## src/rtl/store_buffer_pkg.sv

```systemverilog
// Shared definitions for the store buffer and data memory: access-type
// encodings, store-entry layout and the default word-index bit range.
package store_buffer_pkg;

   typedef enum logic [1:0] {
      MT_NONE = 2'b00,
      MT_BYTE = 2'b01,
      MT_HALF = 2'b10,
      MT_WORD = 2'b11
   } mtype_e;

   localparam int ADDR_W     = 32;
   localparam int DATA_W     = 32;
   localparam int PC_W       = 32;
   localparam int IDX_HI_DEF = 13;
   localparam int IDX_LO_DEF = 2;

   typedef struct packed {
      mtype_e              typ;
      logic [ADDR_W-1:0]   addr;
      logic [DATA_W-1:0]   data;
      logic [PC_W-1:0]     pc;
   } st_entry_t;

endpackage

```

## src/rtl/stbuf_match.sv

```systemverilog
// Per-entry word-index comparator array. Produces one hit bit per valid
// entry whose word index equals the load's word index (type is ignored).
module stbuf_match
   import store_buffer_pkg::*;
#(
   parameter int DEPTH  = 4,
   parameter int IDX_HI = IDX_HI_DEF,
   parameter int IDX_LO = IDX_LO_DEF
) (
   input  logic [DEPTH-1:0][ADDR_W-1:0] i_ent_addr,
   input  logic [DEPTH-1:0]             i_ent_vld,
   input  logic [ADDR_W-1:0]            i_ld_addr,
   output logic [DEPTH-1:0]             o_hit
);

   // Bits outside the word index take no part in the compare.
   logic w_unused;
   assign w_unused = ^{i_ent_addr, i_ld_addr};

   for (genvar g = 0; g < DEPTH; g++) begin : g_cmp
      assign o_hit[g] = i_ent_vld[g] &&
                        (i_ent_addr[g][IDX_HI:IDX_LO] == i_ld_addr[IDX_HI:IDX_LO]);
   end

endmodule

```

## src/rtl/store_buffer.sv

```systemverilog
// In-order store buffer between MEM and a single-port data memory.
// Stores drain one per cycle whenever no load owns the port; loads that hit
// a pending store word raise ld_hazard.
// Optional build macro STBUF_BYPASS_EN: a store arriving while the buffer is
// empty and the port is free is written straight through in the same cycle.
module store_buffer
   import store_buffer_pkg::*;
#(
   parameter int DEPTH  = 4,
   parameter int PTR_W  = 2,
   parameter int IDX_HI = IDX_HI_DEF,
   parameter int IDX_LO = IDX_LO_DEF
) (
   input  logic              clk,
   input  logic              reset,
   input  logic              st_valid,
   output logic              st_ready,
   input  logic [1:0]        st_type,
   input  logic [31:0]       st_addr,
   input  logic [31:0]       st_data,
   input  logic [31:0]       st_pc,
   input  logic              ld_valid,
   input  logic [31:0]       ld_addr,
   output logic              ld_hazard,
   output logic              dm_we,
   output logic [1:0]        dm_type,
   output logic [31:0]       dm_addr,
   output logic [31:0]       dm_din,
   output logic [31:0]       dm_pc,
   output logic              empty,
   output logic [PTR_W:0]    count
);

   localparam logic [PTR_W:0] FULL_CNT = (PTR_W+1)'(DEPTH);

   st_entry_t                     r_ent [DEPTH];
   logic [DEPTH-1:0]              r_vld;
   logic [PTR_W-1:0]              r_wptr;
   logic [PTR_W-1:0]              r_rptr;
   logic [PTR_W:0]                r_count;

   st_entry_t                     w_in;
   st_entry_t                     w_head;
   st_entry_t                     w_out;
   logic                          w_empty;
   logic                          w_push;
   logic                          w_pop;
   logic                          w_byp;
   logic                          w_enq;
   logic [DEPTH-1:0][ADDR_W-1:0]  w_ent_addr;
   logic [DEPTH-1:0]              w_hit;

   assign w_in.typ  = mtype_e'(st_type);
   assign w_in.addr = st_addr;
   assign w_in.data = st_data;
   assign w_in.pc   = st_pc;
   assign w_head    = r_ent[r_rptr];

   // Ready depends only on registered occupancy, so a same-cycle pop never
   // lets a store into a full buffer.
   assign w_empty  = (r_count == '0);
   assign st_ready = (r_count != FULL_CNT);
   assign w_push   = st_valid & st_ready & (st_type != MT_NONE);
   assign w_pop    = ~w_empty & ~ld_valid;

`ifdef STBUF_BYPASS_EN
   assign w_byp = w_empty & ~ld_valid & w_push;
`else
   assign w_byp = 1'b0;
`endif

   assign w_enq = w_push & ~w_byp;

   // Memory-side outputs: head entry on a drain, incoming store on bypass,
   // otherwise all zero.
   always_comb begin
      w_out = '0;
      if (w_pop)
         w_out = w_head;
      else if (w_byp)
         w_out = w_in;
   end

   assign dm_we   = w_pop | w_byp;
   assign dm_type = w_out.typ;
   assign dm_addr = w_out.addr;
   assign dm_din  = w_out.data;
   assign dm_pc   = w_out.pc;
   assign empty   = w_empty;
   assign count   = r_count;

   for (genvar g = 0; g < DEPTH; g++) begin : g_addr
      assign w_ent_addr[g] = r_ent[g].addr;
   end

   stbuf_match #(
      .DEPTH  (DEPTH),
      .IDX_HI (IDX_HI),
      .IDX_LO (IDX_LO)
   ) u_match (
      .i_ent_addr (w_ent_addr),
      .i_ent_vld  (r_vld),
      .i_ld_addr  (ld_addr),
      .o_hit      (w_hit)
   );

   assign ld_hazard = ld_valid & (|w_hit);

   // FIFO state: enqueue at tail, retire head, track occupancy. Payloads
   // are not cleared on reset; the valid bits gate them.
   always_ff @(posedge clk) begin
      if (reset) begin
         r_wptr  <= '0;
         r_rptr  <= '0;
         r_count <= '0;
         r_vld   <= '0;
      end else begin
         if (w_enq) begin
            r_ent[r_wptr] <= w_in;
            r_vld[r_wptr] <= 1'b1;
            r_wptr        <= r_wptr + 1'b1;
         end
         if (w_pop) begin
            r_vld[r_rptr] <= 1'b0;
            r_rptr        <= r_rptr + 1'b1;
         end
         r_count <= r_count + (PTR_W+1)'(w_enq) - (PTR_W+1)'(w_pop);
      end
   end

endmodule

```

## config.mk

```make
export PLATFORM = asap7
export DESIGN_NAME = store_buffer
export DESIGN_NICKNAME = d
export VERILOG_FILES = /design/src/rtl/store_buffer_pkg.sv /design/src/rtl/stbuf_match.sv /design/src/rtl/store_buffer.sv
export SDC_FILE = /design/constraint.sdc
export NUM_CORES = 1
export LEC_CHECK = 0
export BUFFER_PORTS_ARGS = -buffer_cell BUFx4_ASAP7_75t_R
export CORE_MARGIN = 0.75
export CORE_UTILIZATION = 50
export CORNER = WC
export CTS_CLUSTER_SIZE = 14
export DETAILED_ROUTE_END_ITERATION = 10
export PLACE_DENSITY = 0.78
export SYNTH_ARGS = -nofsm -noshare
export SYNTH_HDL_FRONTEND = slang
export SYNTH_HIERARCHICAL = 1
export SYNTH_MINIMUM_KEEP_SIZE = 0
export SYNTH_SLANG_ARGS = --single-unit
```

## constraint.sdc

```tcl
# times in ps, capacitances in fF
create_clock -name clk -period 546 [get_ports clk]
set_input_delay 81.9 -clock clk [delete_from_list [all_inputs] [get_ports clk]]
set_output_delay 81.9 -clock clk [all_outputs]
set_load 0.5 [all_outputs]
```

After elaboration in Yosys (flattened, before gate mapping)
Memory sizes are Yosys's and may differ from the RTL's. A register that Yosys moved wholly into a read port is not among the register bits.
Cells that the tools add are included.
{"block": "word_totals", "mem_bits_rw": 392, "n_memories": 1, "output_inout_bits": 105, "inputBits": 134, "register_bits": 11}
{"memory": "r_ent", "words": 4, "word_bits": 98, "read_ports": 5, "rd_clocked_by_memory_dff": 1, "wr": 1, "line": "store_buffer.sv:36", "rtl": "st_entry_t r_ent [DEPTH];"}
{"block": "classes", "n_addsub": 4, "eq_ne": 5, "bitwise_logic": 9, "muxes": 13, "reduce_logical": 9, "order_cmp": 4}
{"cell": "$mux 98", "count": 1}
{"cell": "$eq 12x12->1", "count": 4}
{"cell": "$mux 4", "count": 3}
{"cell": "$logic_and 1x1->1", "count": 6}
{"cell": "$lt 2x3->1 const B", "count": 2}
{"cell": "$mux 1", "count": 5}
{"cell": "$add 2x1->2 const B", "count": 2}
{"cell": "$and 1x1->1", "count": 4}
{"cell": "$and 4x4->4", "count": 1}
{"cell": "$demux 1 s2", "count": 2}
{"cell": "$ge 2x1->1 const B", "count": 2}
{"cell": "$mux 2", "count": 2}
{"cell": "$not 4->4", "count": 1}
{"cell": "$or 4x4->4", "count": 1}
{"cell": "$reduce_or 4->1", "count": 1}
{"cell": "$add 3x1->3", "count": 1}
{"cell": "$logic_not 3->1", "count": 1}
{"cell": "$ne 3x3->1 const B", "count": 1}
{"cell": "$sub 3x1->3", "count": 1}
{"cell": "$not 1->1", "count": 2}
{"cell": "$reduce_bool 2->1", "count": 1}

Logic depth before layout (Yosys ltp)
Gate-level depths: netlist of run 1.
{"block": "depth", "depth_word": 9, "ltp_mapped": 10, "ltp_nobuf": 9}

Modules after synthesis
The synthesis of run 1 kept the hierarchy.
{"module": "store_buffer", "area_each_um2": 269.686, "seq_area_each_um2": 118.098, "instances": 1, "cells_each": 2165}
{"module": "stbuf_match", "area_each_um2": 9.550, "seq_area_each_um2": 0.000, "instances": 1, "cells_each": 69}

Least setup slack after synthesis of run 1
Ideal clock, no wire load.
{"block": "synth_timing", "path_kind": "reg2reg", "start": "reg r_count[1] (netlist: count[1])", "end": "reg r_count[2] (netlist: count[2])", "synth_period_minus_slack_ps": 522.2, "required_ps": 517.6, "arrival_ps": 493.8, "path_stages_with_launch": 11, "setup_slack_ps": 23.8, "setup_ps": 28.4, "path_cell_list": "DFFHQNx1 > AND3x1 > BUFx3 > OR2x2 > INVx1 > XNOR2x2 > OR2x2 > FAx1 > XNOR2x2 > XNOR2x2 > AND2x2"}
{"item": "start: declaration", "line": "store_buffer.sv:40", "rtl": "logic [PTR_W:0] r_count;"}
{"item": "start signal: assignment", "line": "store_buffer.sv:127", "rtl": "r_count <= r_count + (PTR_W+1)'(w_enq) - (PTR_W+1)'(w_pop);"}
{"item": "$logic_not 3->1", "line": "store_buffer.sv:61", "rtl": "assign w_empty = (r_count == '0);"}
{"item": "named net empty", "line": "store_buffer.sv:30", "rtl": "output logic empty,"}
{"item": "$not 1->1", "line": "store_buffer.sv:64", "rtl": "assign w_pop = ~w_empty & ~ld_valid;"}
{"item": "$and 1x1->1", "line": "store_buffer.sv:64"}
{"item": "$sub 3x1->3", "line": "store_buffer.sv:127"}
The timed path passes the listed nets, and every way through them passes these cells.
A chain may end at the register's enable or synchronous reset.

==> results.json, run 1 <==
{
  "grt_max_degree": 103,
  "post_dp_cell_area_um2": 296.0,
  "holdCritPathClass": "input port to register",
  "syn_area_um2": 277.5,
  "setup.worst_path.start_class": "register",
  "clock_skew_ps": 10.61,
  "cts_max_level": 2,
  "clock-sinks": 405,
  "layout-drive-gt1-share_pct": 36.66,
  "multiInputGateArea_um2": 135.3,
  "start_util_pct": 50.17,
  "synth_cells": 2194,
  "clk_latency_ps": 127,
  "min_period_ps": 597.5,
  "final-hold-violation-count": 0,
  "final_core_util_pct": 61.62,
  "fmax_mhz": 1674,
  "wl_per_cell_um": 2.225,
  "hold_path_depth": 2,
  "r2r-start": "count[0]",
  "die_y_um": 25.06,
  "cts-root-buf": "BUFx8",
  "fillers": 2462,
  "yosys_warnings": 33,
  "maxSlewHeadroom_pct": 54.15,
  "p_leak_nw": 4781,
  "cap_violations": 0,
  "tightest_slew_ps": 146.7,
  "grt_pass1_vias": 18115,
  "wirelength_um": 6044,
  "critical_path_arrival_ps": 516,
  "coreArea_um2": 553.0,
  "path_max_fanout": 3,
  "syn_nets": 2329,
  "dpl.hpwl_um": 3482,
  "die-area_um2": 627.9,
  "finalInstanceArea_um2": 340.8,
  "fin_ws_ps": -51.47,
  "reg2reg_depth": 9,
  "final-max-slew-violation-count": 0,
  "clk_pin_slew_ps": 20,
  "clock_path_buffers": 3,
  "crit_type": "register to primary output",
  "r2r_end": "r_ent[0][39]",
  "layout.nets": 2664,
  "hold_end": "r_ent[3][63]",
  "outcome": "finished, violations left",
  "final_common_cell": "DFFHQNx1",
  "grt_pass1_wl_um": 8910,
  "worstPathRequired_ps": 464,
  "seq_area_um2": 118.2,
  "finalSetupViolations": 99,
  "final_cell_mix": "403 x DFFHQNx1, 394 x NOR2x1, 383 x AO21x1",
  "diodes": 0,
  "syn_area_per_cell_um2": 0.1265,
  "vias_per_cell": 7.280,
  "portBuffers": 218,
  "grt_usage_pct": 10.89,
  "ioPinCount": 239,
  "die_x_um": 25.06,
  "hold_start": "st_data[31]",
  "drt_iter0_markers": 399,
  "powerDensity_nw_per_um2": 10480,
  "rsz0062_at_grt": "yes",
  "antenna_left": 0,
  "syn_to_final_growth_pct": 22.82,
  "drt_first_pass_iters": 4,
  "via_count": 19772,
  "drc": 0,
  "place.gp.congestion": 0.5541,
  "cts_inserted_buffers": 34,
  "fin_crit_sh_pct": 109.4,
  "grt-ovfl-total": 0,
  "vdd_ir_drop_max_mv": 3.211,
  "critPathCaptureType": "primary output",
  "violations": "negative setup slack",
  "r2r_slack_ps": 25,
  "tritoncts": "done",
  "rows": 87
}
==> layer usage <==
metal  GRT usage [%]  share of wire [%]  routed length [µm]  vias to the layer above
M1                 -                  -                   -                     7810
M6                 0                  0                   0                        0
M7                 0                  0                   0                        -
M2             25.31                 38                2297                    10661
M5             2.104                2.7                 162                        0
M3             23.00                 50                3011                     1112
M4             2.335                9.5                 572                      189
==> flip-flops by register name, indices dropped and copies added, names as in the netlist, named ones only <==
name,flops
r_rptr,2
r_vld,4
r_ent,392
count,3
r_wptr,2
==> where the power goes <==
part | total, W | internal, W | switching [W]
registers | 0.00152 | 0.00127 | 0.000247
clock network | 0.000586 | 0.000336 | 0.000249
logic | 0.00147 | 0.000936 | 0.000531
==> worst max-delay path, stage by stage, from the launching register on <==
cell,delay [ps]
DFFHQNx1,100
INVx1,28
XNOR2x2,57
OA211x2,55
AND4x2,28
OR4x1,58
AND2x2,36
BUFx6f,24
==> final cells by class <==
type,count,area share [%]
flip-flops and latches,405,34.67
multi-input cells,1385,39.70
repair buffers,464,17.54
repair inverters,2,0.08984
clock buffers,48,3.358
well taps,174,1.489
clock inverters,1,0.04278
inverters,237,3.106
==> metrics by stage <==
| stage | TNS (ps) | total power (W) | std cells | hold WS (ps) | setup WS (ps) |
|---|---|---|---|---|---|
| after global placement | 0 | 0.002750 | 2483 | 86.33 | 29.11 |
| after floorplan | 0 | 0.002549 | 2194 | 82.43 | 23.79 |
| final | -2434 | 0.003572 | 2716 | 8.214 | -51.47 |
| after CTS | -2932 | 0.003451 | 2659 | 0.04705 | -52.37 |
| after detailed placement | 0 | 0.002772 | 2483 | 86.19 | 20.57 |
| after global routing | -4114 | 0.003690 | 2716 | 0.04140 | -64.97 |
==> worst max-delay path by stage <==
stage	from	endpoint	slack (ps)	cells past startpoint
floorplan	count[1]	count[2]	24	10
detailed placement	count[1]	dm_pc[0]	21	6
finish	r_ent[0][72]	ld_hazard	-51	7
CTS	r_ent[2][69]	ld_hazard	-52	8
global placement	count[1]	dm_pc[0]	29	6
global route	r_ent[3][66]	ld_hazard	-65	8
==> timing repair <==
| action | 4_1_cts | 5_1_grt |
|---|---|---|
| hold endpoints to repair | 243 | 64 |
| endpoints found under the setup margin | 100 | 100 |
| setup buffers | 29 | 12 |
| pin swaps | 41 | 104 |
| gates resized for setup | 177 | 265 |
| hold buffers | 78 | 20 |
| cloned | 20 | 29 |
Power figures use the tool's default switching activity.
==> inputs of run 2 (changes only) <==
- CORE_ASPECT_RATIO: not set -> 1.1
==> run 2 against run 1 <==
- the flow still finishes with violations (negative setup slack)
- die area about the same
- worst setup slack worse by 1.8 ps
- sequential power about the same
- design area is 2.4% higher
- clock power hardly changed
- clock skew is 1.8 ps higher
- largest power group unchanged
==> results.json, run 2 (synthesis gave the netlist of run 1 again) <==
{
  "largest_register_ffs": 392,
  "finalSetupTns_ps": -3099,
  "path_delay_family": "simple AND/OR/NAND/NOR gates",
  "antenna_left": 0,
  "layout-drive-gt1-share_pct": 37.88,
  "cts_inserted_buffers": 34,
  "cap_violations": 0,
  "start_util_pct": 50.40,
  "route.m3.wl_um": 3193,
  "ioPinCount": 239,
  "grt_pass1_vias": 18223,
  "wirelength_um": 6316,
  "final_cell_mix": "403 x DFFHQNx1, 394 x NOR2x1, 383 x AO21x1",
  "path_max_fanout": 3,
  "syn_to_final_growth_pct": 25.73,
  "tightest_slew_ps": 134.0,
  "wl_m4_um": 616,
  "diodes": 0,
  "outcome": "finished, violations left",
  "slowest_delay_ps": 99,
  "clock-sinks": 405,
  "fillers": 2466,
  "cp_cell_sequence": "INVx1 -> XNOR2x2 -> OA211x2 -> AND4x2 -> OR4x1 -> AND2x2 -> BUFx6f",
  "cts-root-buf": "BUFx8",
  "drt_first_pass_iters": 4,
  "vdd_ir_drop_max_mv": 3.381,
  "place.gp.congestion": 0.5403,
  "final_common_cell": "DFFHQNx1",
  "clock_path_buffers": 3,
  "rsz0062_at_grt": "yes",
  "largest_register": "r_ent",
  "clock_skew_ps": 12.36,
  "fmax_mhz": 1669,
  "coreArea_um2": 550.6,
  "final-max-slew-violation-count": 0,
  "die_y_um": 26.21,
  "finalSetupViolations": 99,
  "crit_buf_inv": 2,
  "wl_per_cell_um": 2.294,
  "via_count": 20001,
  "layout.nets": 2695,
  "tritoncts": "done",
  "grt_max_degree": 67,
  "powerDensity_nw_per_um2": 10380,
  "dpl.hpwl_um": 3613,
  "die_x_um": 23.96,
  "fin_crit_sh_pct": 109.8,
  "crit_type": "register to primary output",
  "violations": "negative setup slack",
  "critPathCaptureType": "primary output",
  "maxSlewHeadroom_pct": 58.13,
  "whs_ps": 10.47,
  "p_leak_nw": 5030,
  "maxUsedRoutingLayer": "M5",
  "setup.worst_path.start_class": "register",
  "drt_iter0_markers": 346,
  "worstPathRequired_ps": 464,
  "clk_latency_ps": 129,
  "drc": 0,
  "grt_pass1_wl_um": 9247,
  "wirelength_m2_um": 2343,
  "portBuffers": 218,
  "grt-ovfl-total": 0,
  "grt_usage_pct": 11.30,
  "min_period_ps": 599.3,
  "critical_path_arrival_ps": 517,
  "die-area_um2": 627.9,
  "holdCritPathClass": "input port to register",
  "final-hold-violation-count": 0,
  "cts_max_level": 2,
  "rows": 91,
  "clk_pin_slew_ps": 19,
  "worst_path_max_delay_cell": "DFFHQNx1",
  "vias_per_cell": 7.265,
  "fin_ws_ps": -53.29,
  "final_core_util_pct": 63.36
}
==> run 2: final timing paths <==
| path | startpoint | endpoint | slack, ps | cells after the start |
|---|---|---|---|---|
| max | r_ent[0][72] | ld_hazard | -53 | 7 |
| min | reset | r_wptr[1] | 10 | 3 |
| max reg2reg | count[1] | count[2] | 34 | 9 |
| min reg2reg | r_vld[1] | r_vld[1] | 88 | 1 |
==> run 2: metal layers <==
layer | global-route usage (%) | up-vias
M7 | 0 | -
M6 | 0 | 0
M5 | 2.249 | 0
M4 | 2.660 | 164
M3 | 24.27 | 1179
M2 | 25.40 | 10787
M1 | - | 7871
==> run 2: timing repair <==
action,CTS,global route
setup endpoints to repair,100,99
endpoints found under the hold margin,284,43
pin swaps,99,176
hold buffers,86,13
gates resized for setup,282,250
gates cloned,34,37
setup buffers,26,17
==> run 2: cell type report <==
cell class | count | area [µm²] | share of cell area (%)
Clock buffer | 46 | 11.30 | 3.239
Clock inverter | 1 | 0.1458 | 0.04179
Inverter | 237 | 10.57 | 3.030
Multi-Input combinational cell | 1385 | 136.0 | 38.99
Sequential cell | 405 | 118.2 | 33.87
Tap cell | 182 | 5.307 | 1.521
Timing Repair Buffer | 497 | 67.39 | 19.32
==> run 2: power breakdown <==
group | total (W) | internal, W | switching, W
clock | 0.000584 | 0.000334 | 0.000250
combinational | 0.00151 | 0.000970 | 0.000541
sequential | 0.00152 | 0.00127 | 0.000253
==> run 2: metrics by stage <==
stage               worst slack (ps)  power (W)  cells  area, µm²
detailed placement             32.92   0.002773   2496      296.5
CTS                           -54.67   0.003493   2689      331.0
global route                  -67.44   0.003734   2753      348.9
finish                        -53.29   0.003621   2753      348.9
global placement               35.47   0.002750   2496      296.5
floorplan                      23.79   0.002549   2194      277.5
==> run 2: tightest hold or removal path: stages <==
cell,delay [ps]
BUFx2,22
BUFx4,40
AOI21x1,14
